**config.mk**
```make
export PLATFORM = ihp-sg13g2
export DESIGN_NAME = serial_rx
export DESIGN_NICKNAME = d
export VERILOG_FILES = /design/src/rtl/serial_pkg.sv /design/src/rtl/serial_baud_tick.sv /design/src/rtl/serial_rx.sv
export SDC_FILE = /design/constraint.sdc
export NUM_CORES = 1
export LEC_CHECK = 0
export BUFFER_PORTS_ARGS = -buffer_cell sg13g2_buf_2
export CAP_MARGIN = 10
export CORE_UTILIZATION = 56
export CTS_CLUSTER_DIAMETER = 200
export CTS_CLUSTER_SIZE = 8
export DETAILED_ROUTE_END_ITERATION = 10
export PLACE_DENSITY = 0.78
export SYNTH_ARGS = -nofsm -noshare
export SYNTH_HDL_FRONTEND = slang
export SYNTH_SLANG_ARGS = --single-unit
```
**constraint.sdc**
```tcl
create_clock -name clk -period 1.6 [get_ports clk]
set_input_delay 0.08 -clock clk [delete_from_list [all_inputs] [get_ports clk]]
set_output_delay 0.08 -clock clk [all_outputs]
set_load 0.05 [all_outputs]
```
**src/rtl/serial_pkg.sv**
```systemverilog
// Shared definitions for the serial receive/transmit pair.
// Holds the receiver state encoding and oversampling constants.
package serial_pkg;

    localparam int OVERSAMPLE             = 16;
    localparam int MID_SAMPLE             = 8;
    localparam int DEFAULT_OVERSAMPLE_DIV = 54;

    typedef enum logic [2:0] {
        ST_IDLE,
        ST_START,
        ST_DATA,
        ST_STOP,
        ST_BREAK
    } rx_state_e;

endpackage

```
**src/rtl/serial_baud_tick.sv**
```systemverilog
// Oversampling divider: one-clock tick every DIV clocks.
// A synchronous clear realigns the tick phase to an external event.
module serial_baud_tick
    import serial_pkg::*;
#(
    parameter int DIV = DEFAULT_OVERSAMPLE_DIV
) (
    input  logic clk,
    input  logic rstn,
    input  logic clr,
    output logic tick
);

    localparam int W = (DIV > 1) ? $clog2(DIV) : 1;
    localparam logic [W-1:0] TERM = W'(DIV - 1);

    logic [W-1:0] cnt_q;
    logic [W-1:0] cnt_d;

    // Next count: clear, wrap on terminal count, else increment.
    always_comb begin
        cnt_d = cnt_q;
        tick  = 1'b0;
        if (clr) begin
            cnt_d = '0;
        end else if (cnt_q == TERM) begin
            tick  = 1'b1;
            cnt_d = '0;
        end else begin
            cnt_d = cnt_q + W'(1);
        end
    end

    // Divider count register.
    always_ff @(posedge clk or negedge rstn) begin
        if (!rstn) cnt_q <= '0;
        else       cnt_q <= cnt_d;
    end

endmodule

```
**src/rtl/serial_rx.sv**
```systemverilog
// 8N1 serial receiver, LSB first, 16x oversampled.
// Presents each byte with a valid/ack handshake and error flags.
module serial_rx
    import serial_pkg::*;
#(
    parameter int OVERSAMPLE_DIV = DEFAULT_OVERSAMPLE_DIV,
    parameter int DATA_BITS      = 8
) (
    input  logic       clk,
    input  logic       rstn,
    input  logic       serialin,
    output logic [7:0] rx_data,
    output logic       rx_valid,
    input  logic       rx_ack,
    output logic       frame_err,
    output logic       overrun,
    output logic       busy
);

    localparam logic [3:0] MID_T  = 4'(MID_SAMPLE - 1);
    localparam logic [3:0] LAST_T = 4'(OVERSAMPLE - 1);
    localparam logic [2:0] LAST_I = 3'(DATA_BITS - 1);

    rx_state_e  state_q, state_d;
    logic       sync1_q, sync2_q;
    logic       line;
    logic       tick;
    logic       div_clr;
    logic [3:0] tcnt_q, tcnt_d;
    logic [2:0] idx_q, idx_d;
    logic [7:0] shift_q, shift_d;
    logic       done_q, done_d;
    logic       ferr_q, ferr_d;
    logic [7:0] rx_data_q, rx_data_d;
    logic       rx_valid_q, rx_valid_d;
    logic       overrun_q, overrun_d;
    logic       accept;

    assign line      = sync2_q;
    assign rx_data   = rx_data_q;
    assign rx_valid  = rx_valid_q;
    assign frame_err = ferr_q;
    assign overrun   = overrun_q;
    assign busy      = (state_q != ST_IDLE);

    serial_baud_tick #(
        .DIV (OVERSAMPLE_DIV)
    ) u_tick (
        .clk  (clk),
        .rstn (rstn),
        .clr  (div_clr),
        .tick (tick)
    );

    // Two-flop synchronizer; resets to the idle (high) line level.
    always_ff @(posedge clk or negedge rstn) begin
        if (!rstn) begin
            sync1_q <= 1'b1;
            sync2_q <= 1'b1;
        end else begin
            sync1_q <= serialin;
            sync2_q <= sync1_q;
        end
    end

    // Frame FSM: start qualification, data shift, stop check, break hold.
    always_comb begin
        state_d = state_q;
        tcnt_d  = tcnt_q;
        idx_d   = idx_q;
        shift_d = shift_q;
        done_d  = 1'b0;
        ferr_d  = 1'b0;
        div_clr = 1'b0;
        unique case (state_q)
            ST_IDLE: begin
                if (!line) begin
                    div_clr = 1'b1;
                    tcnt_d  = '0;
                    state_d = ST_START;
                end
            end
            ST_START: begin
                if (tick) begin
                    if (tcnt_q == MID_T) begin
                        if (line) begin
                            state_d = ST_IDLE;
                        end else begin
                            tcnt_d  = '0;
                            idx_d   = '0;
                            state_d = ST_DATA;
                        end
                    end else begin
                        tcnt_d = tcnt_q + 4'd1;
                    end
                end
            end
            ST_DATA: begin
                if (tick) begin
                    tcnt_d = tcnt_q + 4'd1;
                    if (tcnt_q == LAST_T) begin
                        shift_d[idx_q] = line;
                        if (idx_q == LAST_I) state_d = ST_STOP;
                        else                 idx_d   = idx_q + 3'd1;
                    end
                end
            end
            ST_STOP: begin
                if (tick) begin
                    tcnt_d = tcnt_q + 4'd1;
                    if (tcnt_q == LAST_T) begin
                        if (line) begin
                            done_d  = 1'b1;
                            state_d = ST_IDLE;
                        end else begin
                            ferr_d  = 1'b1;
                            state_d = ST_BREAK;
                        end
                    end
                end
            end
            ST_BREAK: begin
                if (line) state_d = ST_IDLE;
            end
            default: state_d = ST_IDLE;
        endcase
    end

    // Output handshake: load on completion, flag overrun, clear on ack.
    always_comb begin
        rx_data_d  = rx_data_q;
        rx_valid_d = rx_valid_q;
        overrun_d  = overrun_q;
        accept     = rx_valid_q && rx_ack;
        if (done_q && (!rx_valid_q || rx_ack)) begin
            rx_data_d  = shift_q;
            rx_valid_d = 1'b1;
            if (accept) overrun_d = 1'b0;
        end else if (done_q) begin
            overrun_d = 1'b1;
        end else if (accept) begin
            rx_valid_d = 1'b0;
            overrun_d  = 1'b0;
        end
    end

    // State, counters and output registers.
    always_ff @(posedge clk or negedge rstn) begin
        if (!rstn) begin
            state_q    <= ST_IDLE;
            tcnt_q     <= '0;
            idx_q      <= '0;
            shift_q    <= '0;
            done_q     <= 1'b0;
            ferr_q     <= 1'b0;
            rx_data_q  <= '0;
            rx_valid_q <= 1'b0;
            overrun_q  <= 1'b0;
        end else begin
            state_q    <= state_d;
            tcnt_q     <= tcnt_d;
            idx_q      <= idx_d;
            shift_q    <= shift_d;
            done_q     <= done_d;
            ferr_q     <= ferr_d;
            rx_data_q  <= rx_data_d;
            rx_valid_q <= rx_valid_d;
            overrun_q  <= overrun_d;
        end
    end

endmodule

```
# After elaboration in Yosys (flattened, before gate mapping)
# Index checks and enable logic that the tools add are counted.
totals:
  wordCells: 100
  register_bits: 38
op_classes:
  n_lt_le_gt_ge: 2
  addsub: 3
  n_reduce_logical: 16
  eq_ne: 21
  n_mux: 46
ops:
  columns: ["op", "count"]
  rows:
  - ["2-to-1 mux 3 bit", 16]
  - ["!= test 2 bit, second input constant", 11]
  - ["2-to-1 mux 1 bit", 18]
  - ["2-to-1 mux 4 bit", 4]
  - ["one-hot mux 3 bit (5 select lines)", 1]
  - ["2-to-1 mux 6 bit", 2]
  - ["one-hot mux 4 bit (3 select lines)", 1]
  - ["AND reduction 9 bit", 1]
  - ["bitwise mux 8 bit", 1]
  - ["AND reduction 7 bit", 1]
  - ["adder 6 x 1 -> 6 bit, second input constant", 1]
  - ["equality test 3 x 2 -> 1 bit, second input constant", 2]
  - ["equality test 3 bit, second input constant", 2]
  - ["equality test 6 bit, second input constant", 1]
  - ["one-hot mux 3 bit (2 select lines)", 1]
  - ["AND reduction 3 bit", 2]
  - ["nonzero test 3 bit", 2]
  - ["adder 4 x 1 -> 4 bit, second input constant", 1]
  - ["equality test 4 x 3 -> 1 bit, second input constant", 1]
  - ["equality test 4 bit, second input constant", 1]
  - ["less-than comparator 3 x 4 -> 1 bit, second input constant", 1]
  - ["!= test 2 x 1 -> 1 bit, second input constant", 2]
  - ["nonzero test 2 bit", 2]
  - ["adder 3 x 1 -> 3 bit, second input constant", 1]
  - ["other kinds (10)", 12]

# Logic depth before layout (Yosys ltp)
# Gate-level depths: netlist of the first run.
logic_depth:
  depth_word: 5
  ltp_mapped: 6
  depth_no_buf: 5

# Hierarchy
# Synthesis of the first run repeated with hierarchy kept, for this count alone.
hier_totals:
  hier_cells: 181
  area_unflattened_um2: 3356.6
modules_own_cells:
  columns: ["module", "cells_per_inst", "area_per_inst_um2", "n_inst"]
  rows:
  - ["serial_rx", 143, 2752.4, 1]
  - ["serial_baud_tick", 38, 604.2, 1]

# Least setup slack after synthesis of the first run
# OpenSTA, ideal clock, no wires.
synth_timing:
  path_type: "reg-to-reg"
  startpoint: "register u_tick.cnt_q[0]"
  endpoint: "register shift_q[6]"
  stages_incl_launch_ff: 6
  required_ns: 1.482
  arrival_time_ns: 1.015
  synth_period_minus_slack_ns: 1.132
  setup_slack_ns: 0.468
  path_cell_list: "dfrbpq_1 > nand3_1 > nor4_2 > and3_1 > nand2_1 > mux2_1"
synth_via:
  elab_chain_len: 4
synth_lines:
  columns: ["item", "line", "source"]
  rows:
  - ["start, declared", "serial_baud_tick.sv:17", "logic [W-1:0] cnt_q;"]
  - ["start signal, assigned", "serial_baud_tick.sv:37", "else cnt_q <= cnt_d;"]
  - ["equality test 6 bit", "serial_baud_tick.sv:26", "end else if (cnt_q == TERM) begin"]
  - ["2-to-1 mux 1 bit", "serial_baud_tick.sv:26", null]
  - ["2-to-1 mux 1 bit", "serial_baud_tick.sv:24", "if (clr) begin"]
  - ["AND reduction 3 bit (no line)", null, null]
  - ["end signal, assigned", "serial_rx.sv:163", "shift_q <= shift_d;"]
  - ["end, declared", "serial_rx.sv:31", "logic [7:0] shift_q, shift_d;"]
# No other way between the ends.
# A chain may end at the register's enable or synchronous reset.

# Worst setup path after layout of the first run
# Same ends and word-level chain as after synthesis.

==> results of run 1 <==
[cell type report]
cell class              instances  area, sq um  area share (%)
repair buffers                 31          270            7.15
flip-flops and latches         38         1860            49.2
clock buffers                   9          131            3.45
clock inverters                 2         10.9           0.288
multi-input cells             141         1460            38.7
inverters                       8         43.5            1.15
[power by group]
| group | internal [uW] | switching [uW] | total, uW |
|---|---|---|---|
| Clock | 210 | 205 | 415 |
| Sequential | 1390 | 58.2 | 1450 |
| Combinational | 116 | 136 | 252 |
| Total | 1710 | 400 | 2110 |
[registers in the layout, summed over array words and instances (netlist names)]
signal and flops:
frame_err 1, shift_q 8, overrun 1, state_q 3, rx_valid 1, done_q 1, sync1_q 1, u_tick.cnt_q 6
rx_data 8, idx_q 3, line 1, tcnt_q 4
[synth_stat cells]
| master | number |
|---|---|
| or3_2 | 1 |
| nor4_1 | 3 |
| mux2_1 | 18 |
| xnor2_1 | 1 |
| a22oi_1 | 3 |
| nand2b_1 | 11 |
| nand3_1 | 10 |
| nand4_1 | 5 |
| buf_1 | 6 |
| mux2_2 | 1 |
| xor2_1 | 3 |
| a21o_1 | 1 |
| nor2_1 | 18 |
| a221oi_1 | 2 |
| o21ai_1 | 10 |
| a21oi_1 | 11 |
| nor2b_1 | 8 |
| and3_1 | 2 |
| nand2_1 | 21 |
| inv_1 | 8 |
| or2_1 | 1 |
| nor3_1 | 7 |
| dfrbpq_1 | 38 |
| and2_1 | 3 |
| nor4_2 | 1 |
[cells by family (layout without fill, tap and decap cells)]
kind of cell / after synthesis / in the layout
XOR/XNOR: 4 / 4
flip-flops: 38 / 38
multiplexers: 19 / 19
AO/OA/AOI/OAI: 27 / 27
buffers and inverters: 14 / 50
AND/OR/NAND/NOR: 91 / 91
[worst max-delay path: stages, from the launching register on]
cell and delay [ns]:
dfrbpq_1 0.25, nand3_1 0.22, nor4_2 0.29, and3_1 0.22
nand2_1 0.08, mux2_1 0.13
[layer usage]
metal   vias to the layer above  part of all wire, %
Metal5                        -                    0
Metal1                      773                    -
Metal4                        0                  4.4
Metal3                       42                   42
Metal2                      654                   54
[through the flow]
stage / setup slack, ns / total power [uW]
finish: 0.286 / 2110
global route: 0.169 / 2200
CTS: 0.293 / 2120
detailed placement: 0.311 / 1710
global placement: 0.358 / 1690
floorplan: 0.468 / 1640
[how the worst min path moves through the flow]
| stage | startpoint | to | slack [ns] |
|---|---|---|---|
| 5_1_grt | rstn | rx_data[3] | 0.07 |
| 2_1_floorplan | serialin | sync1_q | 0.13 |
| 4_1_cts | rstn | shift_q[3] | 0.08 |
| 3_3_place_gp | sync1_q | line | 0.18 |
| 6_report | rstn | shift_q[3] | 0.08 |
| 3_5_place_dp | serialin | sync1_q | 0.19 |
==> results by group, run 1 <==
Pwr
  • PwrDens: 559 mW/mm^2
  • Peak VDD IR: 6.33 mV
  • Leakage: 0.150 uW

Yosys
  • Compound-Gate Fraction of Synth Area: 7.76%
  • #FFs+latches synth: 38
  • XOR/XNOR share of the synthesized area: 1.70%
  • Share of synthesized cell area in and, or, nand and nor gates: 23.3%
  • Synthesis warning total: 1
  • Area leader, netlist: dfrbpq_1
  • Post-synthesis sequential area ratio: 54.5%
  • Synth top area share: 54.5%
  • Post-Syn Area: 0.00341 sq mm
  • Avg Synthesized Cell Area: 17.7 sq um
  • Post-synthesis cell type count: 25
  • Synth area leaders: dfrbpq_1 55%, mux2_1 9.6%, nand2_1 4.5%
  • Post-synthesis mux area share: 10.2%
  • Combinational family with the most area after synthesis: simple AND/OR/NAND/NOR gates
  • Gate Count Post-Synth: 193
  • Post-Syn Nets: 197

Floorplanning
  • Core ar.: 0.00588 sq mm
  • Initial Util: 58.1%
  • Cell row count: 20
  • Die Span X: 113 um
  • N_taps: 0
  • Area of the die: 0.0128 sq mm
  • Io pins: 16
  • Die Ht: 113 um

CTS
  • # H-tree levels: 3
  • CTS Root Cell: buf_4
  • Post-cts resize count: 0
  • Number of buffers created by CTS: 9
  • Clock Sink Count: 38
  • Clock Latency Late Sink: 0.22 ns
  • Postcts setup bufs: 0
  • CTS hold repair buffers: 2
  • CTS tree: built
  • Clock Path Buffers: 2
  • Clk pin slew, worst setup/hold paths: 0.04 ns

Global routing
  • Metal4 usage: 0.416%
  • Vias in the first global route: 1505
  • Gr busiest metal: Metal2
  • Routing usage on Metal2: 16.1%
  • Pin count of the biggest net entering global routing: 9
  • Gr usage total: 6.07%
  • First-pass GRT wire length: 8540 um
  • Global route total overflow: 0
  • Metal3 usage: 8.69%
  • Initial antenna violation count: 0

Finish
  • Finished Core Util: 64.3%
  • Design Area, Final: 0.00378 sq mm
  • Ratio of cells with drive above 1 in the final layout: 11.8%
  • Non-filler cells, final: 229
  • Layout area overhead: 10.8%
  • # diodes: 0
  • Most frequent cells in the layout: 38 x dfrbpq_1, 21 x nand2_1, 18 x nor2_1, 18 x mux2_1, 15 x buf_2
  • Commonest non-fill, non-tap cell in the layout: dfrbpq_1
  • Post-layout nets: 233
  • Fill count: 293

Routing
  • DRT iter0 DRCs: 113
  • Vias: 1469
  • Wire length on Metal2: 2720 um
  • Drt via density: 6.41
  • Antenna viol nets, final: 0
  • Routed wire length: 5060 um
  • Detailed-route DRC error count: 0
  • Pre-Repair DR Iteration Count: 4
  • Metal3 wire length: 2110 um
  • Metal4 wire length: 222 um
  • Post-detailed-route wirelength per cell: 22.1 um

Worst setup path
  • R2R depth: 5
  • Crit Reg-Reg Startpoint: u_tick.cnt_q[0]
  • Worst-path fanout max: 6
  • Req. time, crit path: 1.70 ns
  • Worst setup path category: flip-flop to flip-flop
  • Reg-to-Reg End: shift_q[6]
  • Critical Path AT: 1.41 ns
  • Worst setup endpoint: shift_q[6]
  • Crit. End Element: flip-flop
  • R2R setup slack: 0.29 ns
  • Critical path startpoint: u_tick.cnt_q[0]
  • CP Launch Type: flip-flop

Timing
  • Max-slew violations: 0
  • Worst hold slack: 0.0833 ns
  • Fin crit share: 82.1%
  • Pins over their fanout limit: 0
  • Tightest Pin Transition: 0.309 ns
  • Setup_tns: 0 ns
  • Post-layout min period: 1.31 ns
  • Max Fclk: 0.761 GHz
  • Final Hold Vio Count: 0
  • Worst Skew: 0.00541 ns
  • Final Setup Violations: 0
  • RSZ-0062 raised after global routing: no
  • Rel. slew slack: 87.7%

Placed design
  • Count of input and output buffers: 15
  • DP Cell Count: 216
  • GPL Wtd Cong: 0.454
  • Post-DP HPWL: 3870 um
  • Placement Cell Area: 0.00361 sq mm

Hold path
  • Worst min path class: input port to asynchronous set/reset pin

Outcome
  • Status: finished, final reports clean

Run
  • Number of max-cap violations: 0
(Power assumes the default switching activity.)
==> inputs of run 2 (changes only) <==
Settings changed: ABC_AREA set to 1, CORE_UTILIZATION 56 to 53, PLACE_DENSITY 0.78 to 0.77.
Clock period 1.6 ns to 1.16 ns, I/O delays scaled along.
==> run 2 against run 1 <==
Against the previous run: the flow now finishes with violations (setup timing); die area up 2.9%; clock-buffer cell count unchanged; core utilization up 3.5 points; design area up 7.4%; setup slack worse by 0.30 ns; largest cell class unchanged; highest routed layer unchanged.
==> results by group, run 2 <==
Outcome
  • Status: finished with violations
  • Failing checks: setup timing

Finish
  • Post-layout nets: 289
  • Fill count: 308
  • Layout area overhead: 20.6%
  • Ratio of cells with drive above 1 in the final layout: 25.6%
  • # diodes: 0
  • Flip-flop and latch area: 0.00187 sq mm
  • Area of the multi-input gates: 0.00141 sq mm
  • Finished Core Util: 67.8%
  • Commonest non-fill, non-tap cell in the layout: nand2_1
  • Most frequent cells in the layout: 49 x nand2_1, 31 x dfrbpq_1, 26 x buf_2, 26 x buf_1, 24 x inv_1

Worst setup path
  • Worst-path fanout max: 4
  • Critical Path AT: 1.28 ns
  • CP Launch Type: flip-flop
  • Critical path startpoint: tcnt_q[0]
  • Crit Reg-Reg Startpoint: tcnt_q[0]
  • Worst setup path category: flip-flop to flip-flop
  • Req. time, crit path: 1.26 ns
  • R2R setup slack: -0.02 ns
  • Crit. End Element: flip-flop

Run
  • Number of max-cap violations: 0

Global routing
  • Vias in the first global route: 1592
  • First-pass GRT wire length: 8900 um
  • Gr usage total: 6.29%
  • Global route total overflow: 0
  • Initial antenna violation count: 0
  • Pin count of the biggest net entering global routing: 9

Routing
  • Drt via density: 5.82
  • Metal4 wire length: 461 um
  • Antenna viol nets, final: 0
  • Metal3 wire length: 2370 um
  • Post-detailed-route wirelength per cell: 20.7 um
  • DRT iter0 DRCs: 122
  • Wire length on Metal2: 3080 um
  • Routed wire length: 5910 um
  • Pre-Repair DR Iteration Count: 4
  • Detailed-route DRC error count: 0
  • Vias: 1659

Floorplanning
  • Initial Util: 56.2%
  • Cell row count: 20
  • Die Span X: 115 um
  • Area of the die: 0.0132 sq mm
  • Io pins: 16
  • Core ar.: 0.00599 sq mm
  • Die Ht: 115 um
  • N_taps: 0

CTS
  • CTS tree: built
  • Clock Path Buffers: 2
  • # H-tree levels: 3
  • Clock Latency Late Sink: 0.22 ns
  • CTS Root Cell: buf_4
  • Clock Sink Count: 38
  • Number of buffers created by CTS: 9
  • Clk pin slew, worst setup/hold paths: 0.04 ns

Yosys
  • Most common cell in the netlist: nand2_1
  • Top post-synthesis cells by count: 58 x nand2_1, 38 x dfrbpq_1, 24 x inv_1, 23 x nor2_1, 16 x nand3_1
  • Ys flop type: dfrbpq_1
  • Synth area leaders: dfrbpq_1 55%, nand2_1 13%, nor2_1 5.0%
  • Avg Synthesized Cell Area: 15.2 sq um
  • Area leader, netlist: dfrbpq_1
  • Synth top area share: 55.3%
  • Post-synthesis cell type count: 21
  • Post-Syn Nets: 225
  • #FFs+latches synth: 38
  • Post-synthesis sequential area ratio: 55.3%
  • Synthesis warning total: 1
  • Post-Syn Area: 0.00337 sq mm
  • Gate Count Post-Synth: 221

Placed design
  • Dpl ws: -0.0149 ns
  • Post-DP HPWL: 3870 um
  • Count of input and output buffers: 15
  • GPL Wtd Cong: 0.453

Timing
  • Tightest Pin Transition: 0.240 ns
  • Setup WS post-layout: -0.0161 ns
  • Post-layout min period: 1.18 ns
  • RSZ-0062 raised after global routing: yes
  • Final Setup Violations: 4
  • Rel. slew slack: 90.4%
  • Final Hold Vio Count: 0
  • Pins over their fanout limit: 0
  • Max Fclk: 0.850 GHz
  • Worst Skew: 0.00465 ns
  • Setup_tns: -0.0488 ns
  • Max-slew violations: 0
  • Fin crit share: 101%

Pwr
  • Clock power frac: 15.8%
  • Peak VDD IR: 10.5 mV
  • Logic pwr share: 27.7%
  • PwrDens: 912 mW/mm^2
  • Leakage: 0.140 uW
  • Switching power: 997 uW
  • Internal: 2700 uW
  • Switching share of power: 26.9%
  • Flop pwr share: 56.6%

Hold path
  • Worst min path class: input port to asynchronous set/reset pin
## run 2: changes by cell type in the layout (fill, tap and decap cells not counted), moves of 8 or more
| cell | previous run | this run |
|---|---|---|
| buf_1 | 14 | 26 |
| buf_2 | 15 | 26 |
| inv_1 | 10 | 24 |
| mux2_1 | 18 | 5 |
| nand2_1 | 21 | 49 |
| nand2_2 | 0 | 9 |
| nand2b_1 | 11 | 3 |
## run 2: final timing paths
check,endpoint,depth (start not counted)
max in group asynchronous,rx_data[7],3
worst max register to register,idx_q[0],10
worst max-delay path,idx_q[0],10
worst min-delay path,idx_q[2],1
min in group clk,line,0
worst min register to register,line,0
## run 2: cells by family (layout without fill, tap and decap cells)
| logic type | Yosys count | after routing | share of synthesized area (%) |
|---|---|---|---|
| buffers and inverters | 29 | 93 | 4.96 |
| AND/OR/NAND/NOR | 127 | 127 | 30.9 |
| multiplexers | 5 | 5 | 2.70 |
| AO/OA/AOI/OAI | 22 | 22 | 6.14 |
| flip-flops | 38 | 38 | 55.3 |
## run 2: metal layers
layer | share of wire, % | GRT usage (%)
Metal2 | 52 | 16.3
Metal5 | 0 | 0
Metal3 | 40 | 9.63
Metal4 | 7.8 | 0
## run 2: critical path: stages (launching register included)
cell and delay, ns:
dfrbpq_2 0.21, buf_2 0.09, nand2_2 0.05, nor2b_2 0.08
nand2_2 0.07, nor3_2 0.13, nor2b_2 0.06, nor2_2 0.11
buf_2 0.12, nand3_1 0.08, nand2_1 0.06
## run 2: power groups by stage
| stage | clock, uW | combinational (uW) | sequential, uW |
|---|---|---|---|
| finish | 584 | 1020 | 2090 |
| global route | 650 | 1140 | 2100 |
| floorplan | 0 | 535 | 2110 |
| CTS | 608 | 845 | 2080 |
| detailed placement | 0 | 790 | 2100 |
| global placement | 0 | 764 | 2090 |
## run 2: cell type report
type                    count  area share [%]
clock inverters             2           0.268
flip-flops and latches     38            46.2
repair buffers             55            11.8
multi-input cells         154            34.7
clock buffers               9            3.22
inverters                  27            3.84
## run 2: what timing repair did
| action | in CTS | in global routing |
|---|---|---|
| gates resized for setup | 3 | 29 |
| setup buffers | 2 | 18 |
| hold buffers | 2 | 0 |
| pin swaps | 4 | 14 |
| setup endpoints to repair | 6 | 16 |
| endpoints found under the hold margin | 2 | 0 |
## run 2: per-stage QoR
stage | hold slack [ns] | power [uW] | area, sq um | instances
floorplan | 0.109 | 2650 | 3370 | 221
global placement | 0.165 | 2860 | 3660 | 254
detailed placement | 0.170 | 2890 | 3660 | 254
CTS | 0.0597 | 3530 | 3860 | 269
global route | 0.0508 | 3890 | 4060 | 285
finish | 0.0613 | 3700 | 4060 | 285
==> inputs of run 3 (changes only) <==
Settings changed: CELL_PAD_IN_SITES_DETAIL_PLACEMENT set to 1, CELL_PAD_IN_SITES_GLOBAL_PLACEMENT set to 2, CORE_UTILIZATION 53 to 35, PLACE_DENSITY 0.77 to unset, PLACE_DENSITY_LB_ADDON set to 0.1.
==> run 3 against run 2 <==
Against the previous run: the flow now finishes without violations; highest routed layer unchanged; via count decreased by 3.0%; die area increased by 35%; clock power increased by 2%; final cell count increased by 1.8%; total power decreased by 1.5%; critical path depth decreased by 1; largest power group unchanged; first-iteration DRC count decreased by 43%; largest cell class unchanged.
==> results by group, run 3 (synthesis gave the netlist of run 2 again) <==
Floorplanning
  • N_taps: 0
  • Area of the die: 0.0177 sq mm
  • Core ar.: 0.00921 sq mm
  • Io pins: 16
  • Die Span X: 133 um
  • Die Ht: 133 um
  • Initial Util: 36.6%
  • Cell row count: 25

Routing
  • Metal3 wire length: 2730 um
  • Vias: 1610
  • Routed wire length: 6300 um
  • Pre-Repair DR Iteration Count: 4
  • DRT iter0 DRCs: 69
  • Metal4 wire length: 73 um
  • Post-detailed-route wirelength per cell: 21.7 um
  • Antenna viol nets, final: 0
  • Drt via density: 5.55
  • Detailed-route DRC error count: 0
  • Wire length on Metal2: 3500 um

Timing
  • Pins over their fanout limit: 0
  • Fin crit share: 94.8%
  • Rel. slew slack: 88.5%
  • Max-slew violations: 0
  • Post-layout min period: 1.10 ns
  • Max Fclk: 0.909 GHz
  • Final Hold Vio Count: 0
  • RSZ-0062 raised after global routing: yes
  • Worst Skew: 0.00705 ns
  • Tightest Pin Transition: 0.288 ns
  • Setup_tns: 0 ns
  • Final Setup Violations: 0

Placed design
  • Count of input and output buffers: 15
  • Post-DP HPWL: 4690 um
  • Placement Cell Area: 0.00369 sq mm
  • DP Cell Count: 260
  • GPL Wtd Cong: 0.446

Worst setup path
  • CP Launch Type: flip-flop
  • Req. time, crit path: 1.27 ns
  • Slowest stage cell, crit path: dfrbpq_2
  • Worst setup path category: flip-flop to flip-flop
  • CP delay by family, top: simple AND/OR/NAND/NOR gates
  • Worst-path fanout max: 6
  • Crit. End Element: flip-flop
  • CP Buf/Inv Count: 2
  • Largest stage delay, worst path: 0.19 ns
  • Most common cell on crit path: nand2_1
  • CP cell instances: inv_2 > nand2_2 > nor3_2 > nand3_1 > buf_4 > nor3_2 > nand2_1 > nand2_1 > nand2_1
  • Critical Path AT: 1.21 ns

Finish
  • Commonest non-fill, non-tap cell in the layout: nand2_1
  • Flip-flop and latch area: 0.00188 sq mm
  • Most frequent cells in the layout: 48 x nand2_1, 40 x buf_1, 27 x dfrbpq_1, 26 x inv_1, 19 x nor2_1
  • Ratio of cells with drive above 1 in the final layout: 22.4%
  • Non-filler cells, final: 290
  • Fill count: 672
  • Area of the multi-input gates: 0.00140 sq mm
  • Post-layout nets: 294
  • # diodes: 0
  • Layout area overhead: 21.4%
  • Finished Core Util: 44.4%
  • Design Area, Final: 0.00409 sq mm

CTS
  • CTS Root Cell: buf_4
  • # H-tree levels: 3
  • Clock Sink Count: 38
  • Clk pin slew, worst setup/hold paths: 0.04 ns
  • Clock Path Buffers: 2
  • Number of buffers created by CTS: 9
  • Clock Latency Late Sink: 0.23 ns
  • CTS tree: built

Hold path
  • Worst min path class: input port to asynchronous set/reset pin

Pwr
  • Leakage: 0.310 uW
  • Pwr Total: 3650 uW
  • Peak VDD IR: 5.43 mV
  • PwrDens: 892 mW/mm^2

Global routing
  • Pin count of the biggest net entering global routing: 9
  • Global route total overflow: 0
  • Gr usage total: 5.16%
  • Initial antenna violation count: 0
  • First-pass GRT wire length: 10100 um
  • Vias in the first global route: 1717

Run
  • Number of max-cap violations: 0

Outcome
  • Status: finished, final reports clean
==> run 3: cell types whose count changed in the layout (fill, tap and decap cells not counted), sizes merged <==
cell | before | now
buf | 62 | 67
==> run 3: power breakdown <==
| group | total, uW | switching [uW] | internal [uW] |
|---|---|---|---|
| Sequential | 2110 | 83.4 | 2030 |
| Combinational | 937 | 585 | 352 |
| Clock | 598 | 308 | 290 |
| Total | 3650 | 976 | 2670 |
==> run 3: repair_timing <==
action                                 4_1_cts  5_1_grt
pin swaps                                    0       22
gates resized for setup                      1       28
setup endpoints to repair                    5       17
hold buffers                                 2        0
endpoints found under the hold margin        2        0
setup buffers                                0       18
==> run 3: worst paths after layout <==
| kind | from | end | slack (ns) | cells past startpoint |
|---|---|---|---|---|
| setup reg to reg | u_tick.cnt_q[3] | shift_q[1] | 0.06 | 9 |
| hold / removal | rstn | shift_q[5] | 0.06 | 1 |
| hold reg to reg | sync1_q | line | 0.20 | 0 |
| max in group asynchronous | rstn | tcnt_q[3] | 0.71 | 3 |
| setup / recovery | u_tick.cnt_q[3] | shift_q[1] | 0.06 | 9 |
| min in group clk | sync1_q | line | 0.20 | 0 |
==> run 3: routing by layer <==
layer	vias to the layer above	part of all wire (%)	GRT usage, %
Metal5	-	0	0
Metal4	0	1.2	0
Metal3	12	43	8.53
Metal2	719	55	12.6
Metal1	879	-	-
==> run 3: final cells by class <==
| type | instances | area share (%) |
|---|---|---|
| sequential | 38 | 46.0 |
| multi-input combinational | 154 | 34.4 |
| inverter | 27 | 3.73 |
| clock inverter | 2 | 0.266 |
| timing repair buffer | 60 | 12.4 |
| clock buffer | 9 | 3.20 |
==> run 3: worst reg2reg max path, stage by stage (launching register included) <==
cell and delay (ns):
dfrbpq_2 0.19, inv_2 0.04, nand2_2 0.07, nor3_2 0.12, nand3_1 0.11, buf_4 0.11
nor3_2 0.18, nand2_1 0.09, nand2_1 0.05, nand2_1 0.04
==> run 3: per-stage QoR <==
| stage | setup WS [ns] | hold slack (ns) |
|---|---|---|
| final | 0.0603 | 0.0552 |
| after floorplan | 0.0663 | 0.109 |
| after global routing | -0.0611 | 0.0479 |
| after detailed placement | -0.0152 | 0.169 |
| after global placement | -0.00370 | 0.169 |
| after CTS | -0.00411 | 0.0553 |
